[src/rtl/pwm_capture_pkg.sv]
// rtl/pwm_capture_pkg.sv - shared state encoding and filter length for pwm_capture
package pwm_capture_pkg;

  typedef enum logic [1:0] {
    ST_IDLE = 2'd0,
    ST_HIGH = 2'd1,
    ST_LOW  = 2'd2
  } state_t;

  localparam int GLITCH_LEN = 3;

endpackage

[src/rtl/sync_edge_det.sv]
// rtl/sync_edge_det.sv - pin synchroniser, optional glitch filter (PWM_CAPTURE_GLITCH_FILTER_EN), edge detect
module sync_edge_det
  import pwm_capture_pkg::*;
#(
  parameter int SYNC_STAGES = 2
) (
  input  logic clk,
  input  logic rst_n,
  input  logic din,
  output logic level,
  output logic rise,
  output logic fall
);

  logic [SYNC_STAGES-1:0] sync_q;
  logic                   sync_out;
  logic                   prev_q;

  always_ff @(posedge clk or negedge rst_n) begin
    if (!rst_n) sync_q <= '0;
    else        sync_q <= {sync_q[SYNC_STAGES-2:0], din};
  end

  assign sync_out = sync_q[SYNC_STAGES-1];

`ifdef PWM_CAPTURE_GLITCH_FILTER_EN
  // Level follows the synchroniser only once GLITCH_LEN consecutive samples agree.
  logic [GLITCH_LEN-2:0] hist_q;
  logic                  filt_q;
  logic                  stable;

  assign stable = (&{sync_out, hist_q}) | ~(|{sync_out, hist_q});
  assign level  = stable ? sync_out : filt_q;

  always_ff @(posedge clk or negedge rst_n) begin
    if (!rst_n) begin
      hist_q <= '0;
      filt_q <= 1'b0;
    end else begin
      hist_q <= {hist_q[GLITCH_LEN-3:0], sync_out};
      filt_q <= level;
    end
  end
`else
  assign level = sync_out;
`endif

  always_ff @(posedge clk or negedge rst_n) begin
    if (!rst_n) prev_q <= 1'b0;
    else        prev_q <= level;
  end

  assign rise = level & ~prev_q;
  assign fall = ~level & prev_q;

endmodule

[src/rtl/pwm_capture.sv]
// rtl/pwm_capture.sv - PWM period/high-time capture; PWM_CAPTURE_GLITCH_FILTER_EN enables the input filter
module pwm_capture
  import pwm_capture_pkg::*;
#(
  parameter int WIDTH       = 16,
  parameter int SYNC_STAGES = 2
) (
  input  logic             rst_i,
  input  logic             clk_i,
  input  logic             en_i,
  input  logic             pwm_i,
  output logic [WIDTH-1:0] period_o,
  output logic [WIDTH-1:0] high_o,
  output logic             valid_o,
  output logic             ovf_o,
  output logic             level_o
);

  localparam logic [WIDTH-1:0] CNT_MAX = '1;

  logic             rise, fall;
  state_t           state_q, state_d;
  logic [WIDTH-1:0] cnt_q, cnt_d, cnt_inc;
  logic [WIDTH-1:0] high_cap_q, high_cap_d;
  logic             load, ovf_d, sat;

  sync_edge_det #(.SYNC_STAGES(SYNC_STAGES)) u_sync (
    .clk   (clk_i),
    .rst_n (rst_i),
    .din   (pwm_i),
    .level (level_o),
    .rise  (rise),
    .fall  (fall)
  );

  assign sat     = (cnt_q == CNT_MAX);
  assign cnt_inc = sat ? cnt_q : cnt_q + WIDTH'(1);

  // An edge coinciding with saturation takes priority over the overflow.
  always_comb begin
    state_d    = state_q;
    cnt_d      = cnt_q;
    high_cap_d = high_cap_q;
    load       = 1'b0;
    ovf_d      = 1'b0;
    if (!en_i) begin
      state_d = ST_IDLE;
      cnt_d   = '0;
    end else begin
      case (state_q)
        ST_IDLE: begin
          if (rise) begin
            cnt_d   = WIDTH'(1);
            state_d = ST_HIGH;
          end
        end
        ST_HIGH: begin
          if (fall) begin
            high_cap_d = cnt_q;
            cnt_d      = cnt_inc;
            state_d    = ST_LOW;
          end else if (sat) begin
            ovf_d   = 1'b1;
            cnt_d   = '0;
            state_d = ST_IDLE;
          end else begin
            cnt_d = cnt_inc;
          end
        end
        ST_LOW: begin
          if (rise) begin
            load    = 1'b1;
            cnt_d   = WIDTH'(1);
            state_d = ST_HIGH;
          end else if (sat) begin
            ovf_d   = 1'b1;
            cnt_d   = '0;
            state_d = ST_IDLE;
          end else begin
            cnt_d = cnt_inc;
          end
        end
        default: begin
          state_d = ST_IDLE;
          cnt_d   = '0;
        end
      endcase
    end
  end

  always_ff @(posedge clk_i or negedge rst_i) begin
    if (!rst_i) begin
      state_q    <= ST_IDLE;
      cnt_q      <= '0;
      high_cap_q <= '0;
      period_o   <= '0;
      high_o     <= '0;
      valid_o    <= 1'b0;
      ovf_o      <= 1'b0;
    end else begin
      state_q    <= state_d;
      cnt_q      <= cnt_d;
      high_cap_q <= high_cap_d;
      valid_o    <= load;
      ovf_o      <= ovf_d;
      if (load) begin
        period_o <= cnt_q;
        high_o   <= high_cap_q;
      end
    end
  end

endmodule

[config.mk]
export PLATFORM = ihp-sg13g2
export DESIGN_NAME = pwm_capture
export DESIGN_NICKNAME = d
export VERILOG_FILES = /design/src/rtl/pwm_capture_pkg.sv /design/src/rtl/sync_edge_det.sv /design/src/rtl/pwm_capture.sv
export SDC_FILE = /design/constraint.sdc
export NUM_CORES = 1
export LEC_CHECK = 0
export ABC_AREA = 1
export CAP_MARGIN = 30
export CORE_UTILIZATION = 51
export CTS_CLUSTER_DIAMETER = 60
export DETAILED_ROUTE_END_ITERATION = 8
export DONT_BUFFER_PORTS = 1
export PLACE_DENSITY = 0.72
export SYNTH_ARGS = -nofsm -noshare
export SYNTH_HDL_FRONTEND = slang
export SYNTH_SLANG_ARGS = --single-unit
export TNS_END_PERCENT = 1
[constraint.sdc]
create_clock -name clk_i -period 1.6 [get_ports clk_i]
set_input_delay 0 -clock clk_i [delete_from_list [all_inputs] [get_ports clk_i]]
set_output_delay 0 -clock clk_i [all_outputs]
set_load 0.005 [all_outputs]
==> results of run 1 <==
==> cell usage in the layout (no fill, tap or decap) <==
master,count
a21oi_1,4
buf_1,27
buf_16,1
buf_2,3
buf_4,1
buf_8,16
dfrbpq_1,70
dfrbpq_2,1
dlygate4sd3_1,3
inv_1,37
inv_2,2
mux2_1,16
nand2_1,83
nand2_2,8
nand3_1,19
nand4_1,3
nor2_1,9
nor2b_1,2
nor3_1,2
nor3_2,3
o21ai_1,48
==> final cells by class <==
cell class / instances / area [µm²] / share of cell area (%)
inverters: 30 / 166.9 / 2.687
repair buffers: 34 / 317.5 / 5.111
multi-input cells: 197 / 1807 / 29.09
clock inverters: 9 / 48.99 / 0.7886
flip-flops and latches: 71 / 3480 / 56.02
clock buffers: 17 / 391.9 / 6.308
==> stage by stage <==
stage,worst slack (ns),cell area (µm²)
floorplan,0.04229,5636
global placement,0.1436,5637
detailed placement,0.04218,5637
CTS,0.01457,6111
global route,-0.01858,6213
finish,0.05373,6213
==> logic make-up after synthesis <==
family / count (synthesis)
mux: 16
simple gates: 129
buf+inv: 45
compound gates: 52
flops: 71
==> critical path, delay by kind of cell, from the launching register on <==
family | cells | cell delay, ns
AND/OR/NAND/NOR | 9 | 1.00
flip-flops | 1 | 0.20
buffers and inverters | 1 | 0.17
AO/OA/AOI/OAI | 1 | 0.04
==> routing by layer <==
layer | GRT usage (%) | wire (µm) | vias up
Metal5 | 0 | 0 | -
Metal4 | 0 | 199 | 0
Metal3 | 9.946 | 3762 | 27
Metal2 | 16.64 | 4579 | 948
Metal1 | - | - | 1160
==> worst min-delay path by stage <==
stage                     startpoint                to  slack (ns)  cells after the start
after floorplan                pwm_i  u_sync.sync_q[0]        0.03                      0
after global placement         pwm_i  u_sync.sync_q[0]        0.03                      0
after detailed placement       pwm_i  u_sync.sync_q[0]        0.03                      0
after CTS                      rst_i          cnt_q[7]       -0.19                      0
after global routing           pwm_i  u_sync.sync_q[0]        0.04                      1
final                          pwm_i  u_sync.sync_q[0]        0.06                      1
==> power groups by stage <==
stage / combinational (µW) / clock (µW) / sequential, µW
floorplan: 60.0 / 0 / 2470
global placement: 67.1 / 0 / 2470
detailed placement: 68.1 / 0 / 2480
CTS: 76.1 / 1270 / 2450
global route: 120 / 1360 / 2450
finish: 108 / 1240 / 2450
==> cells in the mapped netlist <==
library cell,n,share of area (%)
a21oi_1,4,0.64
buf_1,9,1.2
buf_16,1,0.80
buf_2,1,0.16
buf_4,2,0.52
buf_8,1,0.42
dfrbpq_1,71,62
dlygate4sd2_1,1,0.26
inv_1,28,2.7
inv_2,2,0.26
mux2_1,16,5.2
nand2_1,84,11
nand2_2,7,1.4
nand3_1,19,3.1
nand4_1,3,0.58
nor2_1,9,1.2
nor2b_1,2,0.32
nor3_1,2,0.32
nor3_2,3,0.87
o21ai_1,48,7.7
==> sequential cells by signal, summed over array words and instances, names as in the netlist <==
register,count
ovf_o,1
u_sync.sync_q,2
u_sync.prev_q,1
cnt_q,16
valid_o,1
high_cap_q,16
high_o,16
state_q,2
period_o,16
==> timing repair <==
| item | in CTS | in global routing |
|---|---|---|
| setup endpoints to repair | 0 | 16 |
| endpoints found under the hold margin | 97 | 71 |
| setup buffers | 0 | 1 |
| resized for setup | 0 | 5 |
| hold buffers | 2 | 2 |
==> run summary, run 1 <==
The H-tree generated during clock tree synthesis spans 4 levels. Remaining antenna violation count: 0. The count of cells in the finished layout, fillers not included, comes to 358. Overall power consumption after layout is estimated at 3800 µW. The later pin in the worst-skew pair is clocked with a latency of 0.33 ns. Via count of the first global-routing pass: 2192. The run gives 1 as the number of synthesis warnings. The largest net degree at the start of global routing came out at 72. In the final timing run, aggregate negative setup slack is 0 ns. The run finished, with violations left. The first global-routing pass estimated 13950 µm of wire. Along the worst path, the maximum fanout reaches 7.

In this run the static leakage power is 0.3178 µW. For the proportion of power drawn by combinational gates, the log shows 2.8%. On the final layout, the worst hold slack is 0.06268 ns. Summed over all layers, the global routing overflow is 0.

The peak per-stage delay on the critical path came out at 0.20 ns. The count of filler cells inserted in the layout is 549. The routed layout has 2135 vias.

VDD sags by at most 9.003 mV. TritonCTS built the clock tree. The share of total power dissipated in the clock network is 32.7%. The minimum period implied by the final worst setup slack works out to 1.546 ns.

The slowest stage of the critical path is the dfrbpq_2 cell. The post-detailed-route via-to-cell ratio was 5.964. Once layout is complete, the utilization of the core stands at 58.17%. The capture instance of the worst register-to-register path was cnt_q[9]. The first routing iteration left 163 violations. The clock root buffer is buf_4.

At the pin with the least slew margin, the transition time is 0.3551 ns. The I/O pin count is 39, and the synthesized-area fraction occupied by xor and xnor cells is 0%. CTS sink count: 71. For the initial antenna violation count, the log shows 0. When the netlist entered floorplanning its net count stood at 317. Post-synthesis average cell area: 18.00 µm². The floorplan has 27 rows.

By area, the combinational part of the netlist is dominated by simple AND/OR/NAND/NOR gates. Sequential elements use 61.72% of the synthesized area. The netlist uses 20 different library cells. The run gives 0 as the final number of setup-violating endpoints. Detailed placement finished with a half-perimeter wire length of 6072 µm. The fmax was 0.6467 GHz; the count of maximum capacitance violations was 0.

The fraction of synthesized area in multiplexers came out at 5.151%. The checks that failed: max-fanout violations. The number of endpoints with negative hold slack in the final report was 0. For this design the ratio of total power to cell area is 611.7 nW/µm².

The tools report the arrival time reported for the critical path endpoint as 1.73 ns. The floorplan step set the die width to 140.1 µm. The tools report the synthesized cell area as 5636 µm². The worst register-to-register path begins at cnt_q[0]. The max-slew violation count was 0.

In this run the worst setup path begins at cnt_q[0]. The height of the chip is 140.1 µm, and the total of buffers placed on input and output ports is 0. The path depth of the worst reg2reg path is 11, and the fraction of power consumed by sequential logic is 64.5%. The capture point of the critical path was cnt_q[9].

The class of the tightest hold or removal check is input pin to flop. Summed over all layers, the routed wires come to 8541 µm. Worst path required time: 1.79 ns. The critical path goes through nand2_2 > nor3_2 > nand4_1 > nor3_2 > nand4_1 > nor3_2 > nand4_1 > buf_2 > nand2_1 > nand2_1 > o21ai_1. The worst setup path is of the flop to flop kind. DRC violations left: 0. STA classifies the critical path endpoint as a flop. The share of cells above drive strength 1 was 9.777%; the number of max-fanout violations in the final report was 2. Net switching is 14.80% of the power. The analysis attributes to net switching a power of 562.5 µW. Before antenna repair, the detailed router went through 4 iterations.

The final layout contains 355 nets. On the final layout, the worst clock skew is 0.005464 ns. The logs give 10680 µm² for the core box area and 0 for the number of inserted diodes. Once the floorplan was initialized, standard cells occupied 52.77% of the core. Setup repair after global routing could not meet its margin everywhere. Counting every instance in the synthesized netlist gives 313. The worst reg-to-reg setup slack came out at 0.05 ns. Dividing the detail-routed wire length by the instance count gives 23.86 µm.

The area added between synthesis and finish works out to 10.24%. At the end of routability-driven placement, the weighted congestion stood at 0.4480. The number of placed instances, taps included, is 324. Internal power comes to 3237 µW.

The clock passes through at most 2 buffers. The worst setup path is launched from a flop. The run gives 0 as the number of tap cells inserted. The synthesized netlist devotes 8.371% of its cell area to compound gates. Of the available clock period, the critical path in the final layout requires 96.64%.

In this run the tightest slew margin relative to its limit is 85.84%. The die covers 19630 µm². In this run, synthesis produced a sequential element count of 71. The total global routing track utilization was 6.445%. After Yosys synthesis, and, or, nand and nor cells account for 18.48% of the synthesized area. The clock slew at the register clock pins of the worst setup and hold paths came out at 0.03 ns. TritonCTS created 17 clock buffers.
(Power assumes the default switching activity.)
==> run 2: changes to the inputs <==
--- a/config.mk
+++ b/config.mk
@@ -7,11 +7,11 @@
 export LEC_CHECK = 0
 export ABC_AREA = 1
 export CAP_MARGIN = 30
-export CORE_UTILIZATION = 51
-export CTS_CLUSTER_DIAMETER = 60
+export CORE_UTILIZATION = 60
+export CTS_CLUSTER_DIAMETER = 100
 export DETAILED_ROUTE_END_ITERATION = 8
 export DONT_BUFFER_PORTS = 1
-export PLACE_DENSITY = 0.72
+export PLACE_DENSITY = 0.8
 export SYNTH_ARGS = -nofsm -noshare
 export SYNTH_HDL_FRONTEND = slang
 export SYNTH_SLANG_ARGS = --single-unit
==> constraint.sdc (replaced) <==
create_clock -name clk_i -period 1.8 [get_ports clk_i]
set_input_delay 0 -clock clk_i [delete_from_list [all_inputs] [get_ports clk_i]]
set_output_delay 0 -clock clk_i [all_outputs]
set_load 0.005 [all_outputs]
==> run summary, run 2 (synthesis results as in run 1) <==
For the CTS sink count, the log shows 71 (unchanged). The post-DP HPWL was 6089 µm (+0.28%). In the layout the commonest cells are nand2_1, dfrbpq_1, o21ai_1. The total of buffers placed on input and output ports was 0 (unchanged); the aggregate global routing overflow was 0 (unchanged). The tightest slew margin relative to the limit is 90.35% (+4.5 points).

The worst path required time is 1.98 ns (+0.19 ns). The clock skew came out at 0.003382 ns (-0.002081 ns). The post-detailed-route via-to-cell ratio was 6.203 (+4.0%). The clock slew at the register clock pins of the worst setup and hold paths came out at 0.03 ns (about the same).

The Metal4 layer usage reported by global route is 0.1084% (+0.11 points). The tools report the kind of launch point of the worst setup path as a flop. For the number of endpoints with negative hold slack in the final report, the log shows 0 (unchanged).

Leaving out fill and tap cells, the most frequent cell in the layout is nand2_1. The leakage power is 0.2205 µW (-31%). The tools report the maximum buffer depth of the clock tree as 2 (unchanged).

The worst-path maximum fanout is 7 (unchanged). Critical path start-end classification: flop to flop. The cell with the biggest individual delay on the critical path is nand4_1. The total length of routed Metal4 wires was 292 µm (+47%); the DRC violations left was 0 (unchanged). The total routed wirelength is 8903 µm (+4.2%), and the floorplan die area is 17400 µm² (-11%). The tools report the clock root buffer as buf_4. The remaining antenna violation count is 0 (unchanged), and the arrival time reported for the critical path endpoint is 1.96 ns (+0.23 ns).

The critical path goes through nand2_2 > nor3_2 > nand4_1 > nor3_2 > nand4_1 > nor3_2 > nand4_1 > buf_2 > nand2_1 > nand2_1 > o21ai_1. For the number of max-fanout violations in the final report, the log shows 2 (unchanged). The worst hold path begins at pwm_i. The worst hold slack after final layout is 0.06668 ns (+0.004003 ns). The average wire length per cell after detail routing was 24.46 µm (+2.5%); the count of standard-cell rows was 25 (-7.4%).

The pin slew with the least headroom to its limit is 0.2420 ns (-0.1131 ns), and the initial antenna violation count is 0 (unchanged). The checks that failed: max-fanout violations. The minimum period implied by the final worst setup slack was 1.776 ns (+0.2293 ns); the peak per-stage delay on the critical path was 0.22 ns (+0.02 ns).

Class of the tightest hold or removal check: input pin to flop. The worst register-to-register path ends at cnt_q[1]. The areal power density over the cells was 539.6 nW/µm² (-12%); the fraction of Metal2 tracks used by global routing was 19.27% (+2.6 points). In this run the critical register-to-register path is launched from cnt_q[1]. The tools report the Metal3 routed wirelength as 3638 µm (-3.3%).

The launch point of the critical path was cnt_q[1]. For the wire length on Metal2, the log shows 4967 µm (+8.5%). The chip width is 131.9 µm (-5.9%). Height of the chip: 131.9 µm (-5.9%).

For the final number of setup-violating endpoints, the log shows 0 (unchanged). The path depth of the worst reg2reg path was 11 (unchanged); the number of tap cells inserted was 0 (unchanged). Effective utilization at floorplan: 61.81% (+9.0 points). From synthesis to final layout, the design area changed by 11.08%.

For the number of inserted diodes, the log shows 0 (unchanged). TritonCTS built the clock tree. Largest net degree at the start of global routing: 72 (unchanged).

Max-slew violation count: 0 (unchanged). The period utilization was 98.64% (+2.0 points); the count of cells along the worst hold path was 1 (unchanged). The last weighted congestion value of the routability-driven placer was 0.4495 (+0.33%).

The worst min-delay path endpoint was u_sync.sync_q[0]. The logs give 3.059 mV (-66%) for the worst ir drop on vdd and 149 (-8.6%) for the detailed router's first-iteration violation count. For the first-pass iteration count of the detailed router, the log shows 4 (unchanged). The worst setup path is captured at a flop.

The logs give 402 (-27%) for the count of filler cells inserted in the layout and 0 (unchanged) for the count of maximum capacitance violations. The post-layout net count was 361 (+1.7%). The tools report the total global routing track utilization as 7.172% (+0.73 points). The via count of the first global-routing pass was 2139 (-2.4%). The highest-utilization routing layer at the global route stage was Metal2.

The share of cells above drive strength 1 is 9.615% (-0.16 points), and the Metal3 track utilization from global routing is 10.45% (+0.50 points). The fmax was 0.5632 GHz (-13%). The core box area came out at 9117 µm² (-15%). The flow ran to the end, but the final reports show violations.

The tools report the worst reg-to-reg setup slack as 0.02 ns (-0.03 ns). For the H-tree depth, the log shows 4 (unchanged). The logs give 13820 µm (-0.87%) for the wire length of the first global-routing pass and 2258 (+5.8%) for the total number of vias.

The logs give 39 (unchanged) for the I/O pin count and 17 (unchanged) for the number of buffers created by CTS. The clock latency reported for the late side of the worst-skew pair was 0.32 ns (about the same). The final total negative setup slack is 0 ns (unchanged).
## run 2: changes by cell type in the layout (fill, tap and decap cells not counted), sizes merged
cell and change:
buf +6
## run 2: worst max-delay path, delay by kind of cell (launching register included)
family | cells | cell delay, ns
flops | 1 | 0.19
compound gates | 1 | 0.05
simple gates | 9 | 1.21
buf+inv | 1 | 0.17
## run 2: power by group
| group | internal (µW) | switching, µW |
|---|---|---|
| logic | 29.1 | 68.2 |
| registers | 2170 | 11.3 |
| clock network | 683 | 419 |
## run 2: final cells by class
type                       instances  area, µm²  share of cell area (%)
multi-input combinational        197       1804                   28.81
clock buffer                      17      391.9                   6.261
timing repair buffer              40      368.3                   5.884
sequential                        71       3480                   55.59
inverter                          30      166.9                   2.667
clock inverter                     9      48.99                  0.7826
## run 2: metal layers
metal | vias to the layer above | part of all wire (%)
Metal3 | 49 | 41
Metal1 | 1184 | -
Metal5 | - | 0.034
Metal4 | 2 | 3.3
Metal2 | 1023 | 56
## run 2: how the worst max path moves through the flow
stage / end / cells past startpoint
3_5_place_dp: cnt_q[4] / 11
3_3_place_gp: cnt_q[6] / 11
4_1_cts: cnt_q[4] / 11
6_report: cnt_q[1] / 11
5_1_grt: cnt_q[1] / 11
2_1_floorplan: cnt_q[10] / 12
## run 2: timing repair
action	in CTS	in global routing
setup buffers	0	11
hold endpoints to repair	97	71
hold buffers	2	2
setup endpoints to repair	0	15
gates resized for setup	0	4
## run 2: metrics by stage
step | std cells | setup slack (ns) | total power, µW | util, % | cell area [µm²]
floorplan | 313 | 0.2423 | 2250 | - | 5636
global placement | 320 | 0.2368 | 2258 | 61.55 | 5612
finish | 364 | 0.02442 | 3377 | 68.66 | 6260
CTS | 348 | 0.07366 | 3366 | 66.75 | 6086
global route | 364 | -0.1031 | 3475 | 68.66 | 6260
detailed placement | 320 | 0.1129 | 2262 | 61.55 | 5612
==> run 3: changes to the inputs <==
--- a/config.mk
+++ b/config.mk
@@ -14,5 +14,6 @@
 export PLACE_DENSITY = 0.8
 export SYNTH_ARGS = -nofsm -noshare
 export SYNTH_HDL_FRONTEND = slang
+export SYNTH_HIERARCHICAL = 1
 export SYNTH_SLANG_ARGS = --single-unit
 export TNS_END_PERCENT = 1
==> constraint.sdc (replaced) <==
create_clock -name clk_i -period 1.8 [get_ports clk_i]
set_input_delay 0.27 -clock clk_i [delete_from_list [all_inputs] [get_ports clk_i]]
set_output_delay 0.27 -clock clk_i [all_outputs]
set_load 0.005 [all_outputs]
==> run summary, run 3 <==
The run finished, with violations left. The final reports fail on max-fanout violations, negative setup slack. The post-synth net total was 314 (-0.95%). The run gives 0 (unchanged) as the number of endpoints with negative hold slack in the final report. The dominant delay contributor by cell family on the critical path was simple AND/OR/NAND/NOR gates. The average wire length per cell after detail routing was 24.81 µm (+1.5%).

In the post-synthesis netlist, the cell with the most instances is dfrbpq_1. The critical path is of the flop to flop type. The run gives 310 (-0.96%) as the synthesized instance count. For the utilization of the core after routing, the log shows 68.74% (+0.083 points). The I/O pin count is 39 (unchanged). Yosys attributes the largest share of cell area to dfrbpq_1, nand2_1, o21ai_1. The final number of setup-violating endpoints was 3 (+3). The remaining antenna violation count is 0 (unchanged). TritonCTS built the clock tree. Finished layout cell area: 6236 µm² (-0.38%). Final total negative setup slack: -0.02981 ns (-0.02981 ns). The post-route non-filler standard cell count is 354 (-2.7%). Summed over all instances, the cell type with the most area after synthesis is dfrbpq_1. The synthesized cell area was 5587 µm² (-0.87%). The arrival time reported for the critical path endpoint is 2.01 ns (+0.05 ns), and the path depth of the worst reg2reg path is 13 (+2).

The number of buffers created by CTS is 17 (unchanged). For the count of maximum capacitance violations, the log shows 0 (unchanged). Post-synthesis average cell area: 18.02 µm² (about the same).

Among all flip-flop cells after synthesis, the most frequent one is dfrbpq_1. The period utilization was 100.8% (+2.1 points). The minimum period implied by the final worst setup slack was 1.814 ns (+0.03866 ns). The logs give 1.99 ns (about the same) for the worst path required time and 5.090 mV (+66%) for the worst ir drop on vdd. The tightest slew margin relative to the limit is 89.51% (-0.84 points).

The clock skew came out at 0.004520 ns (+0.001138 ns). The pin slew with the least headroom to its limit came out at 0.2632 ns (+0.02110 ns). For the aggregate global routing overflow, the log shows 0 (unchanged).

Clock slew at the register clock pins of the worst setup and hold paths: 0.03 ns (about the same). The core box area was 9072 µm² (-0.50%); the worst-path maximum fanout was 8 (+1). The library cell used most frequently in the layout, excluding fill and tap cells, is dfrbpq_1. The run gives 4 (unchanged) as the H-tree depth.

The detailed router's first-iteration violation count came out at 207 (+39%). The peak per-stage delay on the critical path was 0.24 ns (+0.02 ns); the DRC violations left was 0 (unchanged). The sequential element share of the synthesized area is 62.26% (+0.54 points). The leakage power was 0.2228 µW (+1.0%). The number of max-fanout violations in the final report was 1 (-1). The slowest stage of the critical path belongs to the cell nand4_1. The tools report the via count of the first global-routing pass as 2192 (+2.5%). The areal power density over the cells came out at 565.9 nW/µm² (+4.9%). The synthesized flop and latch total was 71 (unchanged); the effective utilization at floorplan was 61.58% (-0.23 points).

The worst setup path is captured at a flop. The count of standard-cell rows came out at 25 (unchanged). The post-layout net count was 351 (-2.8%); the total of buffers placed on input and output ports was 0 (unchanged). The total number of vias is 2253 (-0.22%), and the share of the synthesized area in the top cell type is 62.26% (+0.54 points).

For the total instance count after detailed placement, the log shows 320 (unchanged). In this run the worst hold path is classified as input pin to async pin. For the number of tap cells inserted, the log shows 0 (unchanged). The logs give 72 (unchanged) for the largest net degree at the start of global routing and 7.194% (+0.022 points) for the total global routing track utilization. Leaving out fill and tap cells, the most frequent cells in the layout are dfrbpq_1, nand2_1, inv_1. Worst reg-to-reg setup slack: -0.01 ns (-0.04 ns). The max-slew violation count is 0 (unchanged).

The worst setup path is launched from a flop. The total power after layout is 3529 µW (+4.5%), and the initial antenna violation count is 0 (unchanged). The logs give 4 (unchanged) for the first-pass iteration count of the detailed router and 5637 µm² (+0.45%) for the cell area after placement.

The share of cells above drive strength 1 is 16.67% (+7.1 points), and the number of distinct standard cells referenced by the synthesized netlist is 20 (unchanged). Number of synthesis warnings: 4 (+3). The fmax came out at 0.5512 GHz (-2.1%).

Post-detailed-route via-to-cell ratio: 6.364 (+2.6%). The clock latency reported for the late side of the worst-skew pair is 0.33 ns (about the same). The cell type with the highest occurrence count on the critical path is nand2_2. The run gives 8784 µm (-1.3%) as the total routed wirelength.

The maximum buffer depth of the clock tree is 2 (unchanged). For the wire length of the first global-routing pass, the log shows 13850 µm (+0.20%). Capture instance of the worst register-to-register path: cnt_q[11].

The critical path goes through nand2_2 > nor3_2 > nand4_1 > nor3_2 > nand4_1 > nor3_2 > nand3_1 > inv_2 > nand2_2 > buf_8 > nand2_2 > nand2_2 > o21ai_1. Chip width: 131.5 µm (-0.32%). The run gives -0.01424 ns (-0.03866 ns) as the setup slack after layout. The tools report the CTS sink count as 71 (unchanged).

The commonest cells after synthesis are dfrbpq_1, nand2_1, o21ai_1. Setup repair after global routing could not meet its margin everywhere. The count of buffering cells on the critical path with inverters included was 2 (+1). Launching point of the worst reg2reg path: cnt_q[1]. The height of the chip was 131.5 µm (-0.32%). For the post-DP HPWL, the log shows 5999 µm (-1.5%). The area added between synthesis and finish was 11.63%; the number of inserted diodes was 0 (unchanged). The tree is rooted in a buf_4. The most critical setup path has its startpoint at cnt_q[1]. The last weighted congestion value of the routability-driven placer came out at 0.4593 (+2.2%). The floorplan die area is 17290 µm² (-0.64%).
-- run 3: worst max path at each step --
stage / end / slack, ns / cells after the start
2_1_floorplan: cnt_q[11] / 0.17 / 13
3_3_place_gp: cnt_q[11] / 0.23 / 13
3_5_place_dp: cnt_q[9] / 0.11 / 13
4_1_cts: cnt_q[11] / 0.03 / 13
5_1_grt: cnt_q[11] / -0.13 / 13
6_report: cnt_q[11] / -0.01 / 13
-- run 3: routing by layer --
metal | track usage [%] | vias up | routed length, µm | part of all wire (%)
Metal1 | - | 1152 | - | -
Metal2 | 19.68 | 1035 | 5011 | 57
Metal3 | 10.18 | 61 | 3504 | 40
Metal4 | 0.1913 | 5 | 238 | 2.7
Metal5 | 0 | - | 30 | 0.34
-- run 3: power by group --
group | total [µW] | internal (µW) | switching [µW]
Combinational | 111 | 44.2 | 66.3
Clock | 1100 | 683 | 416
Sequential | 2320 | 2270 | 50.6
Total | 3530 | 3000 | 533
-- run 3: final cells by class --
| type | instances | area [µm²] |
|---|---|---|
| multi-input cells | 196 | 1871 |
| inverters | 30 | 172.4 |
| clock inverters | 9 | 48.99 |
| clock buffers | 17 | 391.9 |
| flip-flops and latches | 71 | 3482 |
| fillers | 384 | 2836 |
| repair buffers | 31 | 270.3 |
-- run 3: cells by family after synthesis --
family,after synthesis,synth area share [%]
DFF,71,62.26
and+or+nand+nor,127,18.71
muxes,16,5.196
buffers and inverters,43,5.229
AOI/OAI and AO/OA,53,8.607
-- run 3: stage by stage --
stage | hold WS (ns) | setup slack, ns
after floorplan | 0.1836 | 0.1724
after global placement | 0.1857 | 0.2327
after detailed placement | 0.1842 | 0.1148
after CTS | 0.04564 | 0.03475
after global routing | 0.03221 | -0.1283
final | 0.03811 | -0.01424
-- run 3: what timing repair did --
| action | in CTS | in global routing |
|---|---|---|
| hold endpoints to repair | 1 | 0 |
| setup endpoints to repair | 0 | 15 |
| resized for setup | 0 | 23 |
| hold buffers | 1 | 0 |
| setup buffers | 0 | 8 |
